===== src/rtl/seq_det_prog_if.sv =====
// rtl/seq_det_prog_if.sv - config, serial data and status bundle for seq_det_prog
// Ports (master drives / slave receives):
//   cfg_we, pat_in, len_in, ovl_in : run-time pattern configuration write
//   din_valid, din                 : qualified serial bit stream
//   cnt_clr                        : match counter clear
//   det, match_cnt, cfg_err        : detector status back to the master
interface seq_det_prog_if #(
    parameter int MAX_LEN = 8,
    parameter int CNT_W   = 8
);
    localparam int LEN_W = $clog2(MAX_LEN + 1);

    logic                 cfg_we;
    logic [MAX_LEN-1:0]   pat_in;
    logic [LEN_W-1:0]     len_in;
    logic                 ovl_in;
    logic                 din_valid;
    logic                 din;
    logic                 cnt_clr;
    logic                 det;
    logic [CNT_W-1:0]     match_cnt;
    logic                 cfg_err;

    modport master (
        output cfg_we, pat_in, len_in, ovl_in, din_valid, din, cnt_clr,
        input  det, match_cnt, cfg_err
    );

    modport slave (
        input  cfg_we, pat_in, len_in, ovl_in, din_valid, din, cnt_clr,
        output det, match_cnt, cfg_err
    );
endinterface


===== src/rtl/seq_det_prog.sv =====
// rtl/seq_det_prog.sv - programmable serial bit-pattern detector with match counter
// Ports:
//   i_clk : clock, all state on the rising edge
//   i_rst : synchronous active-high reset
//   bus   : seq_det_prog_if slave (config write, serial data, cnt_clr in;
//           det pulse, saturating match_cnt, cfg_err pulse out)
module seq_det_prog #(
    parameter int MAX_LEN = 8,
    parameter int CNT_W   = 8
) (
    input  logic                i_clk,
    input  logic                i_rst,
    seq_det_prog_if.slave       bus
);
    localparam int LEN_W = $clog2(MAX_LEN + 1);

    localparam logic [0:0] S_FILL  = 1'b0;
    localparam logic [0:0] S_ARMED = 1'b1;

    logic [MAX_LEN-1:0] r_pat;
    logic [LEN_W-1:0]   r_len;
    logic               r_ovl;
    logic [MAX_LEN-1:0] r_hist;
    logic [LEN_W-1:0]   r_fill;
    logic [0:0]         r_state;
    logic               r_det;
    logic               r_cfg_err;
    logic [CNT_W-1:0]   r_cnt;

    logic               w_len_ok;
    logic               w_accept;
    logic [MAX_LEN-1:0] w_hist_next;
    logic [LEN_W-1:0]   w_fill_next;
    logic [MAX_LEN-1:0] w_mask;
    logic               w_full_next;
    logic               w_match;

    assign w_len_ok    = (bus.len_in != '0) && (bus.len_in <= LEN_W'(MAX_LEN));
    // A config write always wins over the data bit on the same edge.
    assign w_accept    = bus.din_valid && !bus.cfg_we;
    assign w_hist_next = {r_hist[MAX_LEN-2:0], bus.din};
    // Once armed, fill sits at len so the window keeps sliding.
    assign w_fill_next = (r_state == S_ARMED) ? r_fill : r_fill + LEN_W'(1);
    assign w_full_next = (w_fill_next == r_len);

    // Only the youngest len bits of history take part in the compare.
    always_comb begin
        w_mask = '0;
        for (int i = 0; i < MAX_LEN; i++) begin
            w_mask[i] = (i < int'(r_len));
        end
    end

    assign w_match = w_accept && w_full_next &&
                     (((w_hist_next ^ r_pat) & w_mask) == '0);

    always_ff @(posedge i_clk) begin
        if (i_rst) begin
            r_pat     <= '0;
            r_len     <= LEN_W'(4);
            r_ovl     <= 1'b1;
            r_hist    <= '0;
            r_fill    <= '0;
            r_state   <= S_FILL;
            r_det     <= 1'b0;
            r_cfg_err <= 1'b0;
            r_cnt     <= '0;
        end else begin
            r_det     <= w_match;
            r_cfg_err <= bus.cfg_we && !w_len_ok;

            if (bus.cfg_we) begin
                if (w_len_ok) begin
                    r_pat   <= bus.pat_in;
                    r_len   <= bus.len_in;
                    r_ovl   <= bus.ovl_in;
                    r_hist  <= '0;
                    r_fill  <= '0;
                    r_state <= S_FILL;
                end
            end else if (bus.din_valid) begin
                r_hist <= w_hist_next;
                if (w_match && !r_ovl) begin
                    // Non-overlap: history is kept but fill gates it out.
                    r_fill  <= '0;
                    r_state <= S_FILL;
                end else begin
                    r_fill  <= w_fill_next;
                    r_state <= w_full_next ? S_ARMED : S_FILL;
                end
            end

            if (bus.cnt_clr) begin
                r_cnt <= '0;
            end else if (w_match && (r_cnt != '1)) begin
                r_cnt <= r_cnt + CNT_W'(1);
            end
        end
    end

    assign bus.det       = r_det;
    assign bus.match_cnt = r_cnt;
    assign bus.cfg_err   = r_cfg_err;
endmodule

===== src/flat_wrapper.sv =====
// flat-port wrapper written by rule: the top's interface ports become plain ports
module seq_det_prog_flat 
#(
    parameter int MAX_LEN = 8,
    parameter int CNT_W   = 8
)
  (i_clk, i_rst, bus_cfg_we, bus_pat_in, bus_len_in, bus_ovl_in, bus_din_valid, bus_din, bus_cnt_clr, bus_det, bus_match_cnt, bus_cfg_err);
  seq_det_prog_if #(.MAX_LEN(MAX_LEN), .CNT_W(CNT_W)) bus_i ();
  input  logic i_clk;
  input  logic i_rst;
  input wire logic [$bits(bus_i.cfg_we)-1:0] bus_cfg_we;
  input wire logic [$bits(bus_i.pat_in)-1:0] bus_pat_in;
  input wire logic [$bits(bus_i.len_in)-1:0] bus_len_in;
  input wire logic [$bits(bus_i.ovl_in)-1:0] bus_ovl_in;
  input wire logic [$bits(bus_i.din_valid)-1:0] bus_din_valid;
  input wire logic [$bits(bus_i.din)-1:0] bus_din;
  input wire logic [$bits(bus_i.cnt_clr)-1:0] bus_cnt_clr;
  output wire logic [$bits(bus_i.det)-1:0] bus_det;
  output wire logic [$bits(bus_i.match_cnt)-1:0] bus_match_cnt;
  output wire logic [$bits(bus_i.cfg_err)-1:0] bus_cfg_err;
  assign bus_i.cfg_we = bus_cfg_we;
  assign bus_i.pat_in = bus_pat_in;
  assign bus_i.len_in = bus_len_in;
  assign bus_i.ovl_in = bus_ovl_in;
  assign bus_i.din_valid = bus_din_valid;
  assign bus_i.din = bus_din;
  assign bus_i.cnt_clr = bus_cnt_clr;
  assign bus_det = bus_i.det;
  assign bus_match_cnt = bus_i.match_cnt;
  assign bus_cfg_err = bus_i.cfg_err;
  seq_det_prog #(.MAX_LEN(MAX_LEN), .CNT_W(CNT_W)) u_core (.i_clk(i_clk), .i_rst(i_rst), .bus(bus_i));
endmodule

===== config.mk =====
export PLATFORM = asap7
export DESIGN_NAME = seq_det_prog_flat
export DESIGN_NICKNAME = d
export VERILOG_FILES = /design/src/rtl/seq_det_prog_if.sv /design/src/rtl/seq_det_prog.sv /design/src/flat_wrapper.sv
export SDC_FILE = /design/constraint.sdc
export NUM_CORES = 1
export LEC_CHECK = 0
export BUFFER_PORTS_ARGS = -buffer_cell BUFx2_ASAP7_75t_R
export CAP_MARGIN = 20
export CORE_ASPECT_RATIO = 1.4
export CORE_MARGIN = 2
export CORE_UTILIZATION = 30
export CORNER = TC
export DETAILED_ROUTE_END_ITERATION = 12
export HOLD_SLACK_MARGIN = 15.0
export PLACE_DENSITY = 0.5
export SLEW_MARGIN = 20
export SYNTH_ARGS = -nofsm -noshare
export SYNTH_HDL_FRONTEND = slang
export SYNTH_SLANG_ARGS = --single-unit

===== constraint.sdc =====
# times in ps, capacitances in fF
create_clock -name i_clk -period 400 [get_ports i_clk]
set_input_delay 60 -clock i_clk [delete_from_list [all_inputs] [get_ports i_clk]]
set_output_delay 60 -clock i_clk [all_outputs]
set_load 10 [all_outputs]

======== After elaboration in Yosys (flattened, before gate mapping) ========
Cells that the tools add are included.
Widths: inputs -> output; s select.
cells by class
  add/subtract/negate cells ............... 2
  magnitude comparators ................... 9
  equality and inequality tests ........... 3
  mux-type cells .......................... 13
  bitwise logic cells ..................... 2
  reduce and logical (&&, ||, !) cells .... 16
operators with widths
  kind                 count
  $mux 7               3
  $mux 4               5
  $lt 3x4->1 const A   4
  $add 8x1->8 const B  1
  $and 8x8->8          1
  $logic_not 8->1      1
  $lt 1x4->1 const A   2
  $lt 2x4->1 const A   2
  $ne 8x8->1 const B   1
  $xor 8x8->8          1
  $logic_and 1x1->1    7
  $mux 1               5
  $add 4x1->4 const B  1
  $eq 4x4->1           1
  $le 4x4->1 const B   1
  $reduce_and 2->1     2
  $reduce_bool 4->1    1
  $logic_not 1->1      3
  $ne 2x1->1 const B   1
  $reduce_bool 2->1    1
  $reduce_or 2->1      1
storage, ports and cells
  register bits ........................... 35
  output and inout port bits .............. 10

======== Logic depth before layout (Yosys ltp) ========
Gate-level depths: netlist of the first run.
  word-level depth ........................ 9
  gate-level depth with buffers ........... 9

======== Least setup slack after synthesis of the first run ========
OpenSTA, ideal clock, no wires.
  path type ............................... reg-to-reg
  from .................................... reg u_core.r_len[1]
  to ...................................... reg u_core.r_cnt[6] (netlist: u_core.bus.match_cnt[6])
  arrival time ............................ 295.8 ps
  path slack .............................. 84.0 ps
  stages on the path, launching flop included .. 10
  cell sequence ........................... DFFHQNx1 -> BUFx6f -> XOR2x1 -> OR3x1 -> AND3x1 -> OR4x1 -> OR3x1 -> BUFx6f -> OAI21x1 -> AND3x2
on the way
  longest elaborated chain between the ends .. 5
  elaborated cells between the ends (all ways) .. 14
  those cells by class .................... order compare: 8; eq/ne: 1; bitwise: 1; reduce/logical: 4
ends and longest elaborated chain
  what                                line                text
  start, declared                     seq_det_prog.sv:21  logic [LEN_W-1:0] r_len;
  start signal, assigned              seq_det_prog.sv:75  r_len <= bus.len_in;
  $lt 1x4->1 (tied with other cells)  seq_det_prog.sv:50  w_mask[i] = (i < int'(r_len));
  $and 8x8->8                         seq_det_prog.sv:55  (((w_hist_next ^ r_pat) & w_mask) == '0);
  $logic_not 8->1                     seq_det_prog.sv:55
  $logic_and 1x1->1 (*)               seq_det_prog.sv:54  assign w_match = w_accept && w_full_next &&
  $logic_and 1x1->1 (*)               seq_det_prog.sv:95  end else if (w_match && (r_cnt != '1)) begin
  end signal, assigned                seq_det_prog.sv:96  r_cnt <= r_cnt + CNT_W'(1);
  end, declared                       seq_det_prog.sv:28  logic [CNT_W-1:0] r_cnt;
Every way passes the cells marked *; elsewhere a longest branch is shown, timed or not.
A chain may end at the register's enable or synchronous reset.

======== Worst setup path in the final report of the first run ========
  from .................................... reg u_core.r_len[1]
  to ...................................... reg u_core.r_cnt[7] (netlist: u_core.bus.match_cnt[7])
The elaborated chain is that of the path after synthesis.

==> results of run 1 <==
sequential cells by signal, indices dropped and copies added, names as in the netlist:
register              cells
u_core.bus.det            1
u_core.bus.match_cnt      8
u_core.r_ovl              1
u_core.r_fill             4
u_core.bus.cfg_err        1
u_core.r_hist             7
u_core.r_state            1
u_core.r_len              4
u_core.r_pat              8
what timing repair did:
item                                   CTS  global route
hold buffers                             1             0
endpoints found under the hold margin    1             0
gates resized for setup                  0             0
logic make-up after synthesis:
kind of cell / after synthesis / synth area share (%)
compound gates: 56 / 23.7
xor+xnor: 13 / 7.59
buf+inv: 34 / 7.22
flops: 35 / 36.9
simple gates: 75 / 24.7
placed cells by master (no fill, tap or decap), types with 2 or more instances in the layout:
cell type   n
DFFHQNx1   35
BUFx2      31
INVx1      22
OR3x1      19
OA211x2    19
NAND2x1    14
OA21x2     13
NOR2x1     11
AND2x2      9
XNOR2x2     8
AO21x1      8
AND3x1      7
OAI21x1     6
OR2x2       5
BUFx4       5
BUFx3       5
XOR2x2      4
AND4x1      4
AO31x2      3
NAND3x1     2
AND3x2      2
AOI21x1     2
AO21x2      2
layout make-up:
cell class	count	area [um2]
fillers	467	56.6
repair buffers	34	2.55
inverters	23	1.02
multi-input cells	144	15.5
clock buffers	8	0.860
flip-flops and latches	35	10.2
well taps	82	2.39
power by group:
part / switching, uW / internal (uW) / total, uW
Combinational: 14.9 / 17.5 / 32.4
Sequential: 4.03 / 108 / 112
Clock: 34.3 / 37.9 / 72.2
layer usage:
metal / wire length, um / track usage, % / part of all wire, %
M2: 207 / 6.85 / 38
M6: 0 / 0 / 0
M4: 25 / 1.33 / 4.6
M7: 0 / 0 / 0
M3: 281 / 7.78 / 52
M5: 30 / 1.81 / 5.5
final timing paths:
path | from | to | slack (ps) | cells after the start
max reg2reg | u_core.r_len[1] | u_core.bus.match_cnt[7] | 40 | 7
min reg2reg | u_core.bus.match_cnt[7] | u_core.bus.match_cnt[7] | 59 | 1
max | u_core.r_len[1] | u_core.bus.match_cnt[7] | 40 | 7
min | bus_cfg_we | u_core.bus.cfg_err | 30 | 2
per-stage QoR:
stage	hold slack [ps]	worst slack, ps	cells	instance area [um2]	power [uW]
after global routing	28.4	26.5	326	32.5	223
after detailed placement	59.7	41.2	317	31.6	148
final	29.5	39.5	326	32.5	216
after floorplan	55.7	84.0	213	27.7	142
after CTS	28.5	40.6	326	32.5	219
after global placement	60.3	43.8	317	31.6	148
==> summary.md, run 1 <==
| Metric | Value |
|---|---|
| Mapped Area | 27.7 um2 |
| Worst-margin pin slew | 93.3 ps |
| Syn Nets | 232 |
| Row cnt | 41 |
| VDD IR max | 1.71 mV |
| WP data arrival | 402 ps |
| CP required | 442 ps |
| Setup crit end kind | flip-flop |
| Bufs on Longest Clock Path | 2 |
| Synth Flop Type | DFFHQNx1 |
| Tmin final | 360 ps |
| Final ANT Viol Nets | 0 |
| Setup CP Type | reg -> reg |
| Layout cell share with drive strength beyond 1 | 45.1% |
| Die W | 12.1 um |
| Hold Crit Class | in -> reg |
| I/O Buffers | 28 |
| Die area | 186 um2 |
| Outcome | complete, no violations |
| CP Buf/Inv Count | 0 |
| Gp weighted congestion | 0.549 |
| Clock transition at path regs | 21 ps |
| Pwr Density | 6650 nW/um2 |
| Core ar. | 89.1 um2 |
| Seq/Total Area, Yosys | 36.9% |
| Clock Latency Late Sink | 55 ps |
| Distinct cell type count after synthesis | 30 |
| TritonRoute pass-1 iters | 4 |
| Setup crit start kind | flip-flop |
| Area growth from synthesis to layout | 17.4% |
| Tot GR Track Use | 3.66% |
| Ratio of final minimum period to clock period | 90.1% |
| Final setup vio count | 0 |
| #FFs+latches synth | 35 |
| DR vias | 1883 |
| Util after Layout | 36.5% |
| GRT overflow | 0 |
| Static leakage | 0.0287 uW |
| Die height | 15.4 um |
| Top cells by area, synth | DFFHQNx1, OA211x2, OR3x1, OA21x2, XNOR2x2 |
| Post-Syn Area per Cell | 0.130 um2 |
| Worst slew margin | 70.8% |
| Synth Warn # | 1 |
| Number of remaining DRC errors | 0 |
| Cells after Synth | 213 |
| Crit path top cell by count | OR3x1 |
| Nets@finish | 262 |
| Share of the synthesized area in the top cell type | 36.9% |
| FMAX | 2770 MHz |
| Root Buffer Master | BUFx4 |
| HPWL after detailed placement | 407 um |
| Synth top cells by count | DFFHQNx1, INVx1, OA211x2, OR3x1, NAND2x1 |
| Starting Density | 31.1% |
| Async SR Flop Fraction | 0% |
| CP max stage delay | 80 ps |
| Num ports | 29 |
| Clk sinks | 35 |
| Drt wl/cell | 1.67 um |
| CTS buffer count | 5 |
| Most numerous cell in the Yosys netlist | DFFHQNx1 |
| Number of vias per cell | 5.78 |
| First-pass GRT wire length | 876 um |
| Crit-path max FO | 12 |
| Final Skew | 2.86 ps |
| Post-synth top area cell | DFFHQNx1 |
| CTS tree | done |
| Slowest-stage cell, CP | DFFHQNx1 |
| Max Cap Viol | 0 |
| Postcts setup bufs | 0 |
| Delay-heaviest family, CP | simple AND/OR/NAND/NOR gates |
| Final hold violation count | 0 |
| Fin Setup TNS | 0 ps |
| CTS H-Tree Depth | 2 |
| Routed wire length | 545 um |
| 1st-iter DRT viols | 41 |
| Worst-path cell chain | XOR2x1, OR3x1, AND3x1, OR4x1, OR3x1, OR3x1, AOI211x1 |
| N_diodes | 0 |
| Vias in the first global route | 1800 |
| Slew Limit Fails | 0 |
| Largest net degree at the start of global routing | 23 |
| RSZ-0062 raised after global routing | no |
Note: power is estimated with default switching activity, not from simulation.
==> run 2: changes to the inputs <==
- REMOVE_ABC_BUFFERS: default -> 1
==> summary.md, run 2 (synthesized netlist as in run 1, its figures left out) <==
| Metric | Value |
|---|---|
| Largest net degree at the start of global routing | 24 |
| Tmin final | 359 ps |
| Setup crit end kind | flip-flop |
| Drt wl/cell | 1.65 um |
| Fin Setup TNS | 0 ps |
| Ratio of final minimum period to clock period | 89.7% |
| Gp weighted congestion | 0.514 |
| DR vias | 1836 |
| Hold Crit Class | in -> reg |
| CTS H-Tree Depth | 2 |
| Final hold violation count | 0 |
| Clock Latency Late Sink | 55 ps |
| Setup crit start kind | flip-flop |
| Number of remaining DRC errors | 0 |
| Final Skew | 3.45 ps |
| Outcome | complete, no violations |
| Most common cell after layout, fill and taps aside | DFFHQNx1 |
| Bufs on Longest Clock Path | 2 |
| Static leakage | 0.0286 uW |
| TritonRoute pass-1 iters | 2 |
| Clock transition at path regs | 21 ps |
| HPWL after detailed placement | 420 um |
| CP required | 441 ps |
| Most frequent cells in the layout | DFFHQNx1, BUFx2, INVx1 |
| Reg-to-reg startpoint | u_core.r_len[1] |
| Layout cell share with drive strength beyond 1 | 44.9% |
| Area growth from synthesis to layout | 17.0% |
| Flop2flop setup slack | 41 ps |
| Max Cap Viol | 0 |
| Die W | 12.1 um |
| CTS buffer count | 5 |
| Die area | 186 um2 |
| Crit-path max FO | 12 |
| Clk sinks | 35 |
| WL M3 | 275 um |
| I/O Buffers | 28 |
| Post-cts sizing count | 0 |
| Worst hold margin | 29.7 ps |
| Postcts setup bufs | 0 |
| First-pass GRT wire length | 864 um |
| Nets@finish | 261 |
| Tot GR Track Use | 3.62% |
| Hold Path Stages | 2 |
| Worst slew margin | 71.9% |
| WL M4 | 30 um |
| Critical Path Start | u_core.r_len[1] |
| Setup CP Type | reg -> reg |
| Number of vias per cell | 5.65 |
| Num ports | 29 |
| Pwr Density | 6550 nW/um2 |
| FMAX | 2790 MHz |
| Core ar. | 89.1 um2 |
| Pre-CTS setup slack | 43.1 ps |
| Post-route cell area | 32.4 um2 |
| Worst-margin pin slew | 89.9 ps |
| WP data arrival | 400 ps |
| DP Area | 31.5 um2 |
| DR top layer | M5 |
| M2 Wirelength | 211 um |
| Final ANT Viol Nets | 0 |
| Fillcell total | 448 |
| Final setup vio count | 0 |
| Starting Density | 31.1% |
| CTS tree | done |
| N_diodes | 0 |
| GRT overflow | 0 |
| Routed wire length | 537 um |
| End of the worst register-to-register path | u_core.bus.match_cnt[7] |
| Die height | 15.4 um |
| VDD IR max | 1.77 mV |
| R2R cell count | 7 |
| Row cnt | 41 |
| Hold endpoint | u_core.bus.cfg_err |
| Slew Limit Fails | 0 |
| Setup WS post-layout | 41.1 ps |
| Root Buffer Master | BUFx4 |
| RSZ-0062 raised after global routing | no |
| Vias in the first global route | 1829 |
| 1st-iter DRT viols | 59 |
| HP Start | bus_cfg_we |
run 2: report_power, final:
| group | internal [uW] | total (uW) | switching [uW] |
|---|---|---|---|
| registers | 107 | 112 | 4.07 |
| clock network | 34.2 | 68.9 | 34.8 |
| logic | 17.1 | 31.6 | 14.4 |
run 2: worst max-delay path by stage:
stage                                   end  slack (ps)  cells after the start
finish              u_core.bus.match_cnt[7]          41                      7
global route        u_core.bus.match_cnt[7]          31                      7
CTS                 u_core.bus.match_cnt[7]          40                      7
detailed placement  u_core.bus.match_cnt[7]          43                      7
global placement    u_core.bus.match_cnt[7]          46                      7
floorplan           u_core.bus.match_cnt[7]          43                      7
run 2: final cells by class:
class	count	area, um2	share of cell area (%)
tap	82	2.39	7.39
clock buffer	8	0.816	2.52
sequential	35	10.2	31.5
inverter	23	1.02	3.15
multi-input combinational	144	15.5	47.8
timing repair buffer	33	2.46	7.61
run 2: what timing repair did:
action	in CTS	in global routing
hold buffers	1	0
hold endpoints to repair	1	0
setup endpoints to repair	0	0
run 2: metal layers:
layer | up-vias | global-route usage [%]
M3 | 59 | 8.01
M2 | 976 | 6.62
M6 | 0 | 0
M5 | 0 | 1.44
M4 | 16 | 1.46
M1 | 785 | -
M7 | - | 0
run 2: critical path, cell delays in order (launching register included):
cell and delay, ps:
DFFHQNx1 81, XOR2x1 42, OR3x1 33, AND3x1 17, OR4x1 45, OR3x1 65
OR3x1 44, AOI211x1 16
run 2: through the flow:
step,utilization (%),std cells,power [uW]
3_3_place_gp,35.3,316,148
4_1_cts,36.3,325,214
2_1_floorplan,-,202,139
3_5_place_dp,35.3,316,148
5_1_grt,36.3,325,219
6_report,36.3,325,212
